File: src/rtl/multi_lane_dru_if.sv
// Sample-window / recovered-word bundle between the sampler front-end,
// the multi-lane DRU and the word consumers.
interface multi_lane_dru_if #(
    parameter int LANES = 1,
    parameter int OUT_W = 10
);
    logic [8*LANES-1:0]     sample_window;
    logic [LANES-1:0]       bitslip;
    logic [OUT_W*LANES-1:0] out_data;
    logic [LANES-1:0]       out_valid;
    logic [2*LANES-1:0]     phase;
    logic [LANES-1:0]       phase_stable;

    modport master (
        output sample_window, bitslip,
        input  out_data, out_valid, phase, phase_stable
    );

    modport slave (
        input  sample_window, bitslip,
        output out_data, out_valid, phase, phase_stable
    );
endinterface

File: src/rtl/multi_lane_dru.sv
// Multi-lane 4x-oversampling data recovery unit: per-lane eye-phase tracking,
// 1-3 bit extraction, bitslip, OUT_W-bit gearbox and phase-stability flag.
module multi_lane_dru #(
    parameter int LANES       = 1,
    parameter int OUT_W       = 10,
    parameter int LOCK_CYCLES = 64
) (
    input  logic            clk,
    input  logic            areset,
    multi_lane_dru_if.slave bus
);
    localparam int ACC_W  = OUT_W + 2;
    localparam int CNT_W  = $clog2(ACC_W + 1);
    localparam int STAB_W = $clog2(LOCK_CYCLES + 1);
    localparam logic [CNT_W-1:0]  OUT_W_C = CNT_W'(OUT_W);
    localparam logic [STAB_W-1:0] LOCK_C  = STAB_W'(LOCK_CYCLES);

    typedef enum logic [1:0] {
        P0 = 2'b00,
        P1 = 2'b01,
        P3 = 2'b11,
        P2 = 2'b10
    } phase_t;

    for (genvar k = 0; k < LANES; k++) begin : g_lane
        logic [7:0]        w_win;
        logic [7:0]        r_sw;
        logic              r_p7;
        logic              r_sw_vld;
        logic [3:0]        w_edge;
        phase_t            r_phase;
        phase_t            r_sp;
        logic [2:0]        w_bits;
        logic [1:0]        w_nbits;
        logic [2:0]        r_bits;
        logic [1:0]        r_nbits;
        logic              r_bits_vld;
        logic [STAB_W-1:0] r_stab;
        logic [1:0]        w_nin;
        logic [2:0]        w_in;
        logic              w_emit;
        logic [OUT_W-1:0]  w_word;
        logic [CNT_W-1:0]  w_rem_cnt;
        logic [ACC_W-1:0]  w_rem;
        logic [ACC_W-1:0]  w_acc_nxt;
        logic [CNT_W-1:0]  w_cnt_nxt;
        logic [ACC_W-1:0]  r_acc;
        logic [CNT_W-1:0]  r_cnt;
        logic [OUT_W-1:0]  r_word;
        logic              r_word_vld;

        assign w_win = bus.sample_window[8*k +: 8];

        // r_sw_vld keeps the all-zero reset window out of the FSM and the gearbox.
        // NOTE: sequential state uses non-blocking assignments so every register samples pre-edge values.
        always_ff @(posedge clk) begin
            if (areset) begin
                r_sw     <= '0;
                r_p7     <= 1'b0;
                r_sw_vld <= 1'b0;
            end else begin
                r_sw     <= w_win;
                r_p7     <= r_sw[7];
                r_sw_vld <= 1'b1;
            end
        end

        // Odd samples are inverted, so equal raw samples mean a data transition.
        assign w_edge[0] = (r_sw[0] == r_sw[1]) | (r_sw[4] == r_sw[5]);
        assign w_edge[1] = (r_sw[1] == r_sw[2]) | (r_sw[5] == r_sw[6]);
        assign w_edge[2] = (r_sw[2] == r_sw[3]) | (r_sw[6] == r_sw[7]);
        assign w_edge[3] = (r_sw[3] == r_sw[4]) | (r_p7 == r_sw[0]);

        // NOTE: defaults first in always_comb so no path leaves a variable unassigned (no latch).
        always_comb begin
            w_bits  = {1'b0, ~r_sw[1], ~r_sw[5]};
            w_nbits = 2'd2;
            case (r_phase)
                P0: begin
                    if (r_sp == P2) begin
                        w_bits  = {r_sw[0], r_sw[4], ~r_sw[7]};
                        w_nbits = 2'd3;
                    end else begin
                        w_bits = {1'b0, r_sw[0], r_sw[4]};
                    end
                end
                P3: w_bits = {1'b0, r_sw[2], r_sw[6]};
                P2: begin
                    if (r_sp == P0) begin
                        w_bits  = {2'b00, ~r_sw[3]};
                        w_nbits = 2'd1;
                    end else begin
                        w_bits = {1'b0, ~r_sw[3], ~r_sw[7]};
                    end
                end
                default: ;
            endcase
        end

        always_ff @(posedge clk) begin
            if (areset) begin
                r_phase    <= P1;
                r_sp       <= P1;
                r_bits     <= '0;
                r_nbits    <= '0;
                r_bits_vld <= 1'b0;
                r_stab     <= '0;
            end else begin
                r_bits_vld <= r_sw_vld;
                if (r_sw_vld) begin
                    r_sp    <= r_phase;
                    r_bits  <= w_bits;
                    r_nbits <= w_nbits;
                    case (r_phase)
                        P0: begin
                            if (w_edge[3])      r_phase <= P1;
                            else if (w_edge[0]) r_phase <= P2;
                        end
                        P1: begin
                            if (w_edge[0])      r_phase <= P3;
                            else if (w_edge[1]) r_phase <= P0;
                        end
                        P2: begin
                            if (w_edge[2])      r_phase <= P0;
                            else if (w_edge[3]) r_phase <= P3;
                        end
                        P3: begin
                            if (w_edge[1])      r_phase <= P2;
                            else if (w_edge[2]) r_phase <= P1;
                        end
                        default: r_phase <= P1;
                    endcase
                    if (r_phase != r_sp) begin
                        r_stab <= '0;
                    end else if (r_stab != LOCK_C) begin
                        r_stab <= r_stab + 1'b1;
                    end
                end
            end
        end

        // Accumulator is right-aligned: earliest held bit sits at position r_cnt-1.
        always_comb begin
            w_nin = 2'd0;
            w_in  = 3'd0;
            if (r_bits_vld) begin
                w_nin = r_nbits - {1'b0, bus.bitslip[k]};
                w_in  = r_bits & ((3'd1 << w_nin) - 3'd1);
            end
            w_emit    = (r_cnt >= OUT_W_C);
            w_word    = r_word;
            w_rem_cnt = r_cnt;
            w_rem     = r_acc;
            if (w_emit) begin
                w_word    = OUT_W'(r_acc >> (r_cnt - OUT_W_C));
                w_rem_cnt = r_cnt - OUT_W_C;
                w_rem     = r_acc & ((ACC_W'(1) << w_rem_cnt) - ACC_W'(1));
            end
            w_acc_nxt = (w_rem << w_nin) | ACC_W'(w_in);
            w_cnt_nxt = w_rem_cnt + CNT_W'(w_nin);
        end

        always_ff @(posedge clk) begin
            if (areset) begin
                r_acc      <= '0;
                r_cnt      <= '0;
                r_word     <= '0;
                r_word_vld <= 1'b0;
            end else begin
                r_acc      <= w_acc_nxt;
                r_cnt      <= w_cnt_nxt;
                r_word     <= w_word;
                r_word_vld <= w_emit;
            end
        end

        assign bus.out_data[OUT_W*k +: OUT_W] = r_word;
        assign bus.out_valid[k]               = r_word_vld;
        assign bus.phase[2*k +: 2]            = r_phase;
        assign bus.phase_stable[k]            = (r_stab == LOCK_C);
    end
endmodule

File: src/flat_wrapper.sv
// flat-port wrapper written by rule: the top's interface ports become plain ports
module multi_lane_dru_flat 
#(
    parameter int LANES       = 1,
    parameter int OUT_W       = 10,
    parameter int LOCK_CYCLES = 64
)
  (clk, areset, bus_sample_window, bus_bitslip, bus_out_data, bus_out_valid, bus_phase, bus_phase_stable);
  multi_lane_dru_if #(.LANES(LANES), .OUT_W(OUT_W)) bus_i ();
  input  logic clk;
  input  logic areset;
  input wire logic [$bits(bus_i.sample_window)-1:0] bus_sample_window;
  input wire logic [$bits(bus_i.bitslip)-1:0] bus_bitslip;
  output wire logic [$bits(bus_i.out_data)-1:0] bus_out_data;
  output wire logic [$bits(bus_i.out_valid)-1:0] bus_out_valid;
  output wire logic [$bits(bus_i.phase)-1:0] bus_phase;
  output wire logic [$bits(bus_i.phase_stable)-1:0] bus_phase_stable;
  assign bus_i.sample_window = bus_sample_window;
  assign bus_i.bitslip = bus_bitslip;
  assign bus_out_data = bus_i.out_data;
  assign bus_out_valid = bus_i.out_valid;
  assign bus_phase = bus_i.phase;
  assign bus_phase_stable = bus_i.phase_stable;
  multi_lane_dru #(.LANES(LANES), .OUT_W(OUT_W), .LOCK_CYCLES(LOCK_CYCLES)) u_core (.clk(clk), .areset(areset), .bus(bus_i));
endmodule
File: config.mk
export PLATFORM = ihp-sg13g2
export DESIGN_NAME = multi_lane_dru_flat
export DESIGN_NICKNAME = d
export VERILOG_FILES = /design/src/rtl/multi_lane_dru_if.sv /design/src/rtl/multi_lane_dru.sv /design/src/flat_wrapper.sv
export SDC_FILE = /design/constraint.sdc
export NUM_CORES = 1
export LEC_CHECK = 0
export BUFFER_PORTS_ARGS = -buffer_cell sg13g2_buf_2
export CORE_ASPECT_RATIO = 0.9
export CORE_UTILIZATION = 54
export DETAILED_ROUTE_END_ITERATION = 7
export PLACE_DENSITY = 0.77
export SYNTH_ARGS = -nofsm -noshare
export SYNTH_HDL_FRONTEND = slang
export SYNTH_SLANG_ARGS = --single-unit
File: constraint.sdc
create_clock -name clk -period 1 [get_ports clk]
set_input_delay 0.05 -clock clk [delete_from_list [all_inputs] [get_ports clk]]
set_output_delay 0.05 -clock clk [all_outputs]
set_load 0.1 [all_outputs]
* Word level (Yosys, flattened, before mapping)
Index checks and enable logic that the tools add are counted.
Storage, ports and cells: bits in registers 54, bits of input ports 11, output and inout bits 14, word-level logic and storage cells 81
Operators by class: add/subtract/negate cells 6, $lt $le $gt $ge 1, equal/unequal tests 19, shift operators 4, mux-type cells 22, bitwise gates (word level) 11, reduce and logical (&&, ||, !) cells 5
Operators with widths (number):
- $mux W2 | 11
- $mux W7 | 2
- $and A12 B12 Y12 | 1
- $mux W12 | 1
- $ne A3 B1 Y1 const B | 4
- $or A12 B3 Y12 | 1
- $shl A1 B4 Y12 const A | 1
- $shl A12 B2 Y12 | 1
- $shr A12 B4 Y10 | 1
- $sub A12 B1 Y12 const B | 1
- $pmux W3 S3 | 1
- $eq A1 B1 Y1 | 8
- $pmux W2 S4 | 1
- $add A7 B1 Y7 const B | 1
- $eq A7 B7 Y1 const B | 1
- $ne A7 B7 Y1 const B | 1
- $eq A2 B2 Y1 const B | 3
- $mux W3 | 2
- $reduce_and A5 Y1 | 1
- $add A4 B2 Y4 | 1
- $ge A4 B4 Y1 const B | 1
- $logic_not A2 Y1 | 2
- $mux W4 | 1
- $not A1 Y1 | 4
- 12 further kinds | 16

* Depth between registers and ports, before layout
Gate-level depths: netlist (run 1).
depth in word-level cells 7, gate-level depth with buffers 7, gate-level depth less buffers 6

* Least setup slack after synthesis (run 1)
Ideal clock, no wire load.
path kind reg-to-reg, from register u_core.g_lane[0].r_phase[1], in the netlist u_core.bus.phase[1], to register u_core.g_lane[0].r_phase[0], in the netlist u_core.bus.phase[0], library setup time 119 ps, data arrival time 1276 ps, required time 881 ps, setup slack -395 ps, stages on the path, launching flop included 8, path buffers 1, period minus slack after synthesis 1395 ps, cells stage by stage dfrbpq_1 buf_4 inv_1 nand4_1 nor2_1 o21ai_1 mux2_1 or2_1
Between the ends: cells in the longest elaborated chain, start to end 3, elaborated cells on any way between the ends 10, classes of those cells eq/ne: 7; mux: 1; reduce/logical: 2
RTL lines:
- start, declared | RTL line multi_lane_dru.sv:31 | phase_t r_phase;
- start signal, assigned | RTL line multi_lane_dru.sv:102 | r_phase <= P1;
- start signal, assigned | RTL line multi_lane_dru.sv:116 | if (w_edge[3]) r_phase <= P1;
- start signal, assigned | RTL line multi_lane_dru.sv:117 | else if (w_edge[0]) r_phase <= P2;
- $eq A2 B2 Y1, or another cell as far along | RTL line multi_lane_dru.sv:114 | case (r_phase)
- $ne A3 B1 Y1 (no source line)
- $reduce_and A5 Y1 (no source line)
Parallel ways exist; a longest one is shown, timed or not. A chain may end at the register's enable or synchronous reset.

* Worst setup path after layout (run 1)
from register u_core.g_lane[0].r_nbits[0], to register u_core.g_lane[0].r_acc[4]
Between the ends: cells in the longest elaborated chain, start to end 4
RTL lines:
- start, declared | RTL line multi_lane_dru.sv:36 | logic [1:0] r_nbits;
- start signal, assigned | RTL line multi_lane_dru.sv:113 | r_nbits <= w_nbits;
- $sub A2 B1 Y2 | RTL line multi_lane_dru.sv:147 | w_nin = r_nbits - {1'b0, bus.bitslip[k]};
- $mux W2 | RTL line multi_lane_dru.sv:146 | if (r_bits_vld) begin
- $shl A12 B2 Y12 | RTL line multi_lane_dru.sv:159 | w_acc_nxt = (w_rem << w_nin) | ACC_W'(w_in);
- $or A12 B3 Y12 | RTL line multi_lane_dru.sv:159
- end signal, assigned | RTL line multi_lane_dru.sv:170 | r_acc <= w_acc_nxt;
- end, declared | RTL line multi_lane_dru.sv:47 | logic [ACC_W-1:0] r_acc;
No other way between the ends.

==> results of run 1 <==
layout by cell type, fill, tap and decap left out, types with 6 or more instances in the layout:
cell	Yosys	routed
buf_1	12	86
tiehi	1	54
o21ai_1	41	41
buf_2	8	40
dfrbpq_1	54	35
nand2_1	44	34
a21oi_1	37	26
nor2_1	33	25
dfrbpq_2	0	19
nor2b_1	21	18
nand3_1	16	16
inv_1	17	15
buf_4	1	14
nand2b_1	12	12
mux2_1	12	12
xor2_1	11	11
nand2_2	1	11
a21oi_2	0	11
buf_8	1	10
dlygate4sd3_1	0	9
nor2_2	0	8
a221oi_1	7	7
xnor2_1	6	6
and2_2	0	6
nor3_1	7	6
power by group through the flow:
| stage | sequential (mW) | clock [mW] | combinational (mW) |
|---|---|---|---|
| 6_report | 3.08 | 0.884 | 0.758 |
| 5_1_grt | 3.08 | 1.00 | 0.821 |
| 2_1_floorplan | 3.13 | 0 | 0.404 |
| 4_1_cts | 3.07 | 0.917 | 0.653 |
| 3_5_place_dp | 3.11 | 0 | 0.599 |
| 3_3_place_gp | 3.10 | 0 | 0.583 |
timing repair:
item / 4_1_cts / 5_1_grt
endpoints found under the setup margin: 24 / 39
pin swaps: 33 / 37
cloned: 0 / 0
hold endpoints to repair: 9 / 0
gates resized for setup: 35 / 55
setup buffers: 18 / 17
hold buffers: 9 / 0
worst max-delay path: stages, from the launching register on:
cell and delay (ns):
dfrbpq_2 0.20, xor2_1 0.10, buf_2 0.09, nand2_2 0.06
buf_2 0.10, buf_8 0.08, nand2_2 0.04, o21ai_1 0.14
nand2_1 0.10, a21oi_2 0.08
worst paths after layout:
path / slack [ns] / startpoint / end
worst max-delay path: -0.12 / u_core.g_lane[0].r_nbits[0] / u_core.g_lane[0].r_acc[4]
worst min-delay path: 0.29 / bus_bitslip / u_core.g_lane[0].r_acc[2]
worst max register to register: -0.12 / u_core.g_lane[0].r_nbits[0] / u_core.g_lane[0].r_acc[4]
worst min register to register: 0.31 / u_core.bus.out_data[5] / u_core.bus.out_data[5]
state kept, by name, summed over array words and instances (netlist names):
name                      count
u_core.bus.out_data          10
u_core.g_lane.r_sp            2
u_core.g_lane.r_bits_vld      1
u_core.g_lane.r_acc          12
u_core.g_lane.r_nbits         2
u_core.bus.phase              2
u_core.bus.out_valid          1
u_core.g_lane.r_bits          3
u_core.g_lane.r_cnt           4
u_core.g_lane.r_sw_vld        1
u_core.g_lane.r_stab          7
u_core.g_lane.r_sw            8
u_core.g_lane.r_p7            1
layout make-up:
type | count | area (sq um) | share of cell area
Clock buffer | 14 | 167 | 0.0212
Clock inverter | 2 | 10.9 | 0.00138
Inverter | 17 | 111 | 0.0141
Multi-Input combinational cell | 289 | 3010 | 0.382
Sequential cell | 54 | 2680 | 0.341
Tie cell | 54 | 392 | 0.0498
Timing Repair Buffer | 147 | 1500 | 0.190
logic make-up (layout without fill, tap and decap cells):
logic type                count (synthesis)  after routing  synth area share
and+or+nand+nor                         165            165             0.245
AOI/OAI and AO/OA                        94             94             0.159
DFF                                      54             54             0.458
buffers and inverters                    39            180            0.0503
xor gates and xnor gates                 17             17            0.0427
muxes                                    13             13            0.0443
other                                     1             54           0.00126
cell usage after synthesis:
cell type,n
a21o_1,5
a21oi_1,37
nand4_1,4
nand2_2,1
and2_1,10
or3_1,1
inv_1,17
nor2_1,33
mux4_1,1
buf_4,1
or2_1,3
dfrbpq_1,54
nand3_1,16
xor2_1,11
nand3b_1,5
xnor2_1,6
mux2_1,12
nor3_1,7
and3_1,4
buf_2,8
nor2b_1,21
nand2b_2,1
a22oi_1,4
nor4_1,3
buf_1,12
nand2b_1,12
buf_8,1
tiehi,1
nand2_1,44
o21ai_1,41
a221oi_1,7
metrics by stage:
stage | instances | setup slack, ns | utilization | cell area (sq um)
4_1_cts | 562 | -0.0742 | 0.730 | 7480
2_1_floorplan | 436 | -0.122 | - | 6210
3_3_place_gp | 519 | -0.0431 | 0.673 | 6900
5_1_grt | 577 | -0.214 | 0.767 | 7870
6_report | 577 | -0.118 | 0.767 | 7870
3_5_place_dp | 519 | -0.0947 | 0.673 | 6900
routing by layer:
layer	vias to the layer above	GRT usage	wire length (um)
Metal3	111	0.107	4240
Metal2	1413	0.224	6660
Metal5	-	0	49
Metal1	1676	-	-
Metal4	7	0.00590	825
==> flow_summary_export.csv, run 1 <==
group,metric,value,unit
status,run_status,"finished, violations left",
status,violations,"negative setup slack",
setup_path,path_class,"register to register",
routing,wl_per_cell,20.4,um
routing,via_count,3207,
timing,setup_ws,-0.118,ns
place,place.port_buffers,24,
layout,nNetsFinal,583,
yosys,yosysSeqAreaShare,0.458,
layout,antenna_cells,0,
power_and_ir_drop,power.internal,3.76,mW
clock_network,clock_sinks,54,
yosys,syn_avg_cell_area,15.1,sq um
power_and_ir_drop,powerDensity,600,nW/um^2
routing,ant_nets,0,
routing,routed_wl,11800,um
yosys,ys_top_cells_by_area,"dfrbpq_1 (46%), o21ai_1 (6.4%), a21oi_1 (5.8%), nand2_1 (5.5%), nor2_1 (4.1%)",
worst_hold_path,min_path_cells,6,
routing,drt_iter0_drc,212,
floorplan,initial_utilization,0.563,
run,maxCapViolations,0,
timing,fmax,0.895,GHz
power_and_ir_drop,switching_power,959,uW
timing,fin_crit_sh,1.12,
routing,drc_errors,0,
timing,drv_fanout,0,
grt,antenna_found_initial,0,
timing,fin_crit,1.12,ns
setup_path,path_max_fanout,4,
yosys,synth_warnings,1,
clock_network,h-tree-depth,3,
clock_network,cts_max_path_buffers,2,
floorplan,fp-row-count,25,
power_and_ir_drop,p_total,4.72,mW
yosys,syn_inst,383,
setup_path,arrival,1.24,ns
power_and_ir_drop,pwr-share-clk,0.187,
floorplan,io_pins,25,
power_and_ir_drop,switching_share,0.203,
timing,setup_viol,19,
timing,hold_viol_final,0,
yosys,ys_seq_elements,54,
floorplan,tap_cells,0,
timing,finalClockSkew,0.00880,ns
layout,drive_above_1_share,0.232,
timing,drv_slew,0,
place,place.gp.congestion,0.468,
place,dp_hpwl,8210,um
grt,grt_pass1_vias,2990,
power_and_ir_drop,power_leakage,199,nW
floorplan,die_x,144,um
routing,routed_via_density,5.56,
clock_network,root_buffer,"buf_4",
floorplan,die_h,133,um
layout,fillers,462,
setup_path,crit_required,1.12,ns
grt,grt-ovfl-total,0,
grt,grt_use_total,0.0800,
layout,area_delta_synth_final,36.2,%
power_and_ir_drop,seq_power_share,0.652,
clock_network,cts_tree,"built",
timing,slew_headroom,0.914,
setup_path,start_kind,"register",
routing,drt-pass1-iter-count,4,
floorplan,die-area,19200,sq um
power_and_ir_drop,comb_power_share,0.161,
setup_path,r2r_cells,9,
power_and_ir_drop,max-vdd-ir-drop,8920,uV
clock_network,clk_pin_slew_worst_paths,0.05,ns
grt,grt_pass1_wl,17800,um
yosys,synth_largest_area_cell,"dfrbpq_1",
yosys,synth_area,5780,sq um
timing,hold_ws,0.286,ns
timing,tns,-1.29,ns
floorplan,coreArea,10300,sq um
clock_network,clk_latency,0.24,ns
timing,worstMarginPinSlew,0.215,ns
clock_network,cts_made_buffers,9,
setup_path,endpoint_kind,"register",
grt,grt_max_degree,9,
yosys,ys_types,31,
worst_hold_path,hp-class,"input pin to register",
timing,grt_setup_unrepaired,"true",
yosys,yosys.area.top_type_share,0.458,
Note: power is estimated with default switching activity, not from simulation.
==> run 2: changes to the inputs <==
--- a/config.mk
+++ b/config.mk
@@ -5,11 +5,12 @@
 export SDC_FILE = /design/constraint.sdc
 export NUM_CORES = 1
 export LEC_CHECK = 0
+export ABC_AREA = 1
 export BUFFER_PORTS_ARGS = -buffer_cell sg13g2_buf_2
 export CORE_ASPECT_RATIO = 0.9
-export CORE_UTILIZATION = 54
+export CORE_UTILIZATION = 60
 export DETAILED_ROUTE_END_ITERATION = 7
-export PLACE_DENSITY = 0.77
+export PLACE_DENSITY = 0.82
 export SYNTH_ARGS = -nofsm -noshare
 export SYNTH_HDL_FRONTEND = slang
 export SYNTH_SLANG_ARGS = --single-unit
==> constraint.sdc (replaced) <==
create_clock -name clk -period 1.25 [get_ports clk]
set_input_delay 0.0625 -clock clk [delete_from_list [all_inputs] [get_ports clk]]
set_output_delay 0.0625 -clock clk [all_outputs]
set_load 0.1 [all_outputs]
==> run 2 against run 1 <==
  * The flow now finishes without violations
  * Global-route usage fell by 0.44 points
  * Via count fell by 12%
  * Area after synthesis increased by 0.47%
  * Utilization fell by 5.4 points
  * Sequential power decreased by 20%
==> flow_summary_export.csv, run 2 <==
group,metric,value,unit
power_and_ir_drop,p_total,3.49,mW
routing,ant_nets,0,
timing,drv_slew,0,
timing,grt_setup_unrepaired,"false",
setup_path,crit_required,1.37,ns
clock_network,cts_made_buffers,9,
place,dp_cells,504,
routing,wl_per_cell,17.8,um
place,dp_slack,0.131,ns
routing,wl_metal4,259,um
layout,final_common_cell,"nand2_1",
routing,drt-pass1-iter-count,4,
clock_network,cts_tree,"built",
grt,grt_pass1_vias,2794,
yosys,synth_ff_type,"dfrbpq_1",
yosys,ys_seq_elements,54,
yosys,syn_inst,416,
timing,worstMarginPinSlew,0.222,ns
routing,drc_errors,0,
yosys,ys_top_cells_by_count,"nand2_1 (68), dfrbpq_1 (54), o21ai_1 (54)",
grt,grt_pass1_wl,15700,um
place,place.gp.congestion,0.472,
clock_network,cts_max_path_buffers,2,
timing,finalClockSkew,0.00635,ns
clock_network,root_buffer,"buf_4",
timing,setup_ws,0.124,ns
floorplan,fp-row-count,24,
yosys,yosysSeqAreaShare,0.456,
timing,fin_crit_sh,0.901,
setup_path,endpoint_kind,"register",
timing,tns,0,ns
floorplan,tap_cells,0,
place,dp_hpwl,7330,um
grt,grt_use_total,0.0756,
timing,setup_viol,0,
power_and_ir_drop,power_leakage,198,nW
yosys,yosys.area.top_type_share,0.456,
floorplan,die_x,139,um
floorplan,io_pins,25,
timing,slew_headroom,0.912,
layout,multi_input_area,2630,sq um
yosys,synth_compound_area_frac,0.176,
yosys,ys_types,31,
yosys,ys_top_cells_by_area,"dfrbpq_1 (46%), nand2_1 (8.5%), o21ai_1 (8.4%), a21oi_1 (8.3%), nor2_1 (5.8%)",
yosys,synth_area,5800,sq um
grt,grt_max_degree,9,
layout,antenna_cells,0,
yosys,synth_xor_area_frac,0.0350,
layout,seqCellArea,2650,sq um
clock_network,clk_pin_slew_worst_paths,0.05,ns
clock_network,cts_setup_buffers,0,
setup_path,ff2ff_setup_slack,0.12,ns
clock_network,h-tree-depth,3,
grt,grt-ovfl-total,0,
layout,area_delta_synth_final,15.0,%
yosys,synth_warnings,1,
grt,antenna_found_initial,0,
routing,routed_via_density,5.39,
timing,fin_crit,1.13,ns
routing,wl_metal3,3810,um
layout,instances_no_fill,524,
routing,via_count,2826,
setup_path,path_class,"register to register",
clock_network,clk_latency,0.24,ns
timing,hold_ws,0.238,ns
floorplan,coreArea,9360,sq um
clock_network,clock_sinks,54,
yosys,yosysMostFrequentCell,"nand2_1",
timing,hold_viol_final,0,
power_and_ir_drop,powerDensity,523,nW/um^2
worst_hold_path,hp-class,"input pin to register",
status,run_status,"finished clean",
layout,nNetsFinal,535,
yosys,syn_avg_cell_area,13.9,sq um
routing,drt_iter0_drc,109,
yosys,muxShareOfSynthArea,0,
layout,final_cell_mix,"nand2_1 (68), o21ai_1 (54), tiehi (54)",
yosys,synth_largest_area_cell,"dfrbpq_1",
timing,fmax,0.888,GHz
layout,fillers,457,
routing,routed_wl,9330,um
place,place.port_buffers,24,
setup_path,arrival,1.25,ns
timing,drv_fanout,0,
yosys,synth_comb_area_leader,"simple AND/OR/NAND/NOR gates",
run,maxCapViolations,0,
floorplan,initial_utilization,0.620,
power_and_ir_drop,max-vdd-ir-drop,6910,uV
setup_path,start_kind,"register",
layout,largest_reg_flops,12,
floorplan,die-area,17800,sq um
setup_path,path_max_fanout,6,
layout,regMostFlops,"u_core.g_lane.r_acc",
routing,metal2_length,5260,um
layout,drive_above_1_share,0.109,
floorplan,die_h,128,um
yosys,synth-simple-area-share,0.242,
## run 2: timing repair
item | 4_1_cts | 5_1_grt
hold buffers | 9 | 0
setup endpoints to repair | 0 | 3
resized for setup | 0 | 2
endpoints found under the hold margin | 12 | 0
## run 2: path summary, 6_finish.rpt
check | from | endpoint | cells after the start
worst max-delay path | u_core.g_lane[0].r_nbits[0] | u_core.g_lane[0].r_acc[6] | 8
worst min register to register | u_core.bus.out_data[8] | u_core.bus.out_data[8] | 2
worst min-delay path | bus_bitslip | u_core.g_lane[0].r_acc[2] | 6
worst max register to register | u_core.g_lane[0].r_nbits[0] | u_core.g_lane[0].r_acc[6] | 8
## run 2: power by group
group          total (mW)  switching (mW)  internal, mW
Combinational       0.408           0.257         0.150
Clock               0.629           0.358         0.270
Sequential           2.46          0.0457          2.41
## run 2: kinds of logic after synthesis
family | after synthesis
and+or+nand+nor | 172
AOI/OAI and AO/OA | 111
buffers and inverters | 64
DFF | 54
xor gates and xnor gates | 14
other | 1
## run 2: area by class of cell
type,instances,area share
Clock buffer,9,0.0196
Clock inverter,2,0.00163
Tie cell,54,0.0587
Inverter,47,0.0432
Timing Repair Buffer,61,0.0859
Sequential cell,54,0.397
Multi-Input combinational cell,297,0.394
## run 2: critical path: stages, from the launching register on
cell and delay (ns):
dfrbpq_1 0.22, xor2_1 0.13, nand2_2 0.11, buf_2 0.13, buf_1 0.12, nand3_1 0.06, o21ai_1 0.08, o21ai_1 0.11
a21oi_1 0.05
## run 2: per-stage QoR
stage | cell area (sq um) | util
5_1_grt | 6680 | 0.713
3_3_place_gp | 6380 | 0.682
2_1_floorplan | 6190 | -
6_report | 6680 | 0.713
3_5_place_dp | 6380 | 0.682
4_1_cts | 6670 | 0.713
## run 2: per-layer routing
layer	up-vias	share of wire	GRT usage
Metal1	1546	-	-
Metal2	1222	0.56	0.206
Metal3	58	0.41	0.109
Metal4	0	0.028	0.00247
Metal5	-	0	0
==> run 3: changes to the inputs <==
--- a/config.mk
+++ b/config.mk
@@ -11,6 +11,7 @@
 export CORE_UTILIZATION = 60
 export DETAILED_ROUTE_END_ITERATION = 7
 export PLACE_DENSITY = 0.82
+export RECOVER_POWER = 100
 export SYNTH_ARGS = -nofsm -noshare
 export SYNTH_HDL_FRONTEND = slang
 export SYNTH_SLANG_ARGS = --single-unit
==> run 3 against run 2 <==
  * Fmax down 0.50%
  * Highest routed layer unchanged
  * Combinational power down 1%
  * Critical path type unchanged
  * Critical path depth unchanged
  * Utilization down 0.43 points
  * Routed wire length down 0.19%
  * Register-to-register slack about the same
  * Largest power group unchanged
==> flow_summary_export.csv, run 3 (synthesis results as in run 2) <==
group,metric,value,unit
layout,fillers,470,
setup_path,worstSetupPathDepth,8,
clock_network,cts_setup_buffers,0,
place,dp_hpwl,7330,um
setup_path,path_max_fanout,6,
floorplan,die-area,17800,sq um
clock_network,h-tree-depth,3,
power_and_ir_drop,powerDensity,526,nW/um^2
routing,routed_wl,9310,um
timing,drv_slew,0,
status,run_status,"finished clean",
clock_network,clock_sinks,54,
setup_path,endpoint_kind,"register",
floorplan,initial_utilization,0.620,
place,place.port_buffers,24,
clock_network,cts_max_path_buffers,2,
setup_path,r2r_end,"u_core.g_lane[0].r_acc[6]",
layout,drive_above_1_share,0.0744,
timing,fin_crit,1.13,ns
setup_path,cp_slowest_cell,"dfrbpq_1",
setup_path,cp-endpoint,"u_core.g_lane[0].r_acc[6]",
routing,ant_nets,0,
timing,finalClockSkew,0.00646,ns
power_and_ir_drop,switching_power,660,uW
power_and_ir_drop,power.internal,2.83,mW
setup_path,critPathBufInv,2,
layout,regMostFlops,"u_core.g_lane.r_acc",
setup_path,ff2ff_setup_slack,0.12,ns
setup_path,setup.worst_path.start,"u_core.g_lane[0].r_nbits[0]",
clock_network,cts_made_buffers,9,
grt,grt_max_degree,9,
setup_path,arrival,1.25,ns
power_and_ir_drop,power_leakage,198,nW
layout,area_delta_synth_final,14.4,%
floorplan,fp-row-count,24,
power_and_ir_drop,pwr-share-clk,0.180,
setup_path,crit-reg2reg-launch,"u_core.g_lane[0].r_nbits[0]",
place,dp_slack,0.131,ns
layout,nNetsFinal,535,
routing,routed_via_density,5.38,
timing,worstMarginPinSlew,0.421,ns
power_and_ir_drop,seq_power_share,0.704,
layout,final_cell_mix,"nand2_1 (69), o21ai_1 (54), tiehi (54)",
grt,grt_pass1_wl,15700,um
layout,final_common_cell,"nand2_1",
routing,via_count,2820,
timing,tns,0,ns
floorplan,tap_cells,0,
grt,grt-ovfl-total,0,
timing,grt_setup_unrepaired,"false",
routing,wl_per_cell,17.8,um
setup_path,cpMostUsedCell,"o21ai_1",
floorplan,coreArea,9360,sq um
clock_network,root_buffer,"buf_4",
setup_path,worstPathCellList,"xor2_1, nand2_2, buf_2, buf_1, nand3_1, o21ai_1, o21ai_1, a21oi_1",
timing,setup_viol,0,
power_and_ir_drop,comb_power_share,0.116,
grt,grt_pass1_vias,2794,
timing,setup_ws,0.118,ns
timing,slew_headroom,0.832,
clock_network,clk_latency,0.24,ns
clock_network,clk_pin_slew_worst_paths,0.05,ns
place,place.gp.congestion,0.472,
routing,drc_errors,0,
routing,drt_iter0_drc,118,
timing,fin_crit_sh,0.906,
grt,grt_use_total,0.0756,
setup_path,cp_top_family,"buffers and inverters",
timing,hold_viol_final,0,
grt,antenna_found_initial,0,
timing,drv_fanout,0,
timing,fmax,0.883,GHz
floorplan,die_x,139,um
worst_hold_path,hp-class,"input pin to register",
clock_network,cts_tree,"built",
setup_path,cpPeakStageDelay,0.22,ns
floorplan,io_pins,25,
power_and_ir_drop,max-vdd-ir-drop,7090,uV
power_and_ir_drop,switching_share,0.189,
setup_path,r2r_cells,8,
layout,antenna_cells,0,
setup_path,crit_required,1.37,ns
routing,drt-pass1-iter-count,4,
layout,largest_reg_flops,12,
setup_path,path_class,"register to register",
run,maxCapViolations,0,
floorplan,die_h,128,um
setup_path,start_kind,"register",
==> run 3: cell count changes in the layout (fill, tap and decap cells not counted) <==
cell	before	now
buf_1	25	39
nor3_2	1	0
inv_1	43	45
buf_2	27	13
nor3_1	4	5
nand2_1	68	69
inv_2	4	2
nand2_2	8	7
==> run 3: final cells by class <==
| cell class | instances | area (sq um) | share of cell area |
|---|---|---|---|
| repair buffers | 61 | 548 | 0.0826 |
| clock inverters | 2 | 10.9 | 0.00164 |
| flip-flops and latches | 54 | 2650 | 0.399 |
| tie cells | 54 | 392 | 0.0591 |
| clock buffers | 9 | 131 | 0.0197 |
| multi-input cells | 297 | 2620 | 0.395 |
| inverters | 47 | 285 | 0.0429 |
==> run 3: power by group through the flow <==
stage	registers (mW)	clock network, mW	logic (mW)
after floorplan	2.50	0	0.288
after global routing	2.46	0.706	0.454
final	2.46	0.629	0.404
after global placement	2.49	0	0.370
after CTS	2.46	0.647	0.402
after detailed placement	2.49	0	0.382
==> run 3: per-layer routing <==
layer   vias to the layer above  track usage  routed length (um)
Metal1                     1548            -                   -
Metal2                     1214        0.206                5290
Metal3                       58        0.109                3800
Metal4                        0      0.00247                 215
Metal5                        -            0                   0
==> run 3: tightest hold or removal path, cell delays in order <==
cell,delay [ns]
buf_2,0.06
xor2_1,0.07
nand2_2,0.07
a21oi_1,0.09
nand2_1,0.04
a21oi_1,0.05
==> run 3: what timing repair did <==
action                                  in CTS  in global routing
endpoints found under the setup margin       0                  3
hold endpoints to repair                    12                  0
hold buffers                                 9                  0
resized for setup                            0                  2
==> run 3: stage by stage <==
step	instance area (sq um)	hold WS, ns	std cells	util	power (mW)
final	6640	0.235	524	0.709	3.49
after global routing	6640	0.252	524	0.709	3.62
after CTS	6670	0.230	524	0.713	3.50
after detailed placement	6380	0.217	504	0.682	2.87
after global placement	6380	0.215	504	0.682	2.86
after floorplan	6190	0.127	469	-	2.78
==> run 3: worst min path at each step <==
| stage | cells past startpoint | end | slack (ns) | start |
|---|---|---|---|---|
| after floorplan | 1 | u_core.bus.out_valid | 0.13 | areset |
| after global placement | 2 | u_core.g_lane[0].r_sw[2] | 0.22 | bus_sample_window[2] |
| after detailed placement | 2 | u_core.g_lane[0].r_sw[3] | 0.22 | bus_sample_window[3] |
| after CTS | 6 | u_core.g_lane[0].r_acc[4] | 0.23 | bus_bitslip |
| after global routing | 6 | u_core.g_lane[0].r_cnt[0] | 0.25 | bus_bitslip |
| final | 6 | u_core.g_lane[0].r_acc[2] | 0.24 | bus_bitslip |
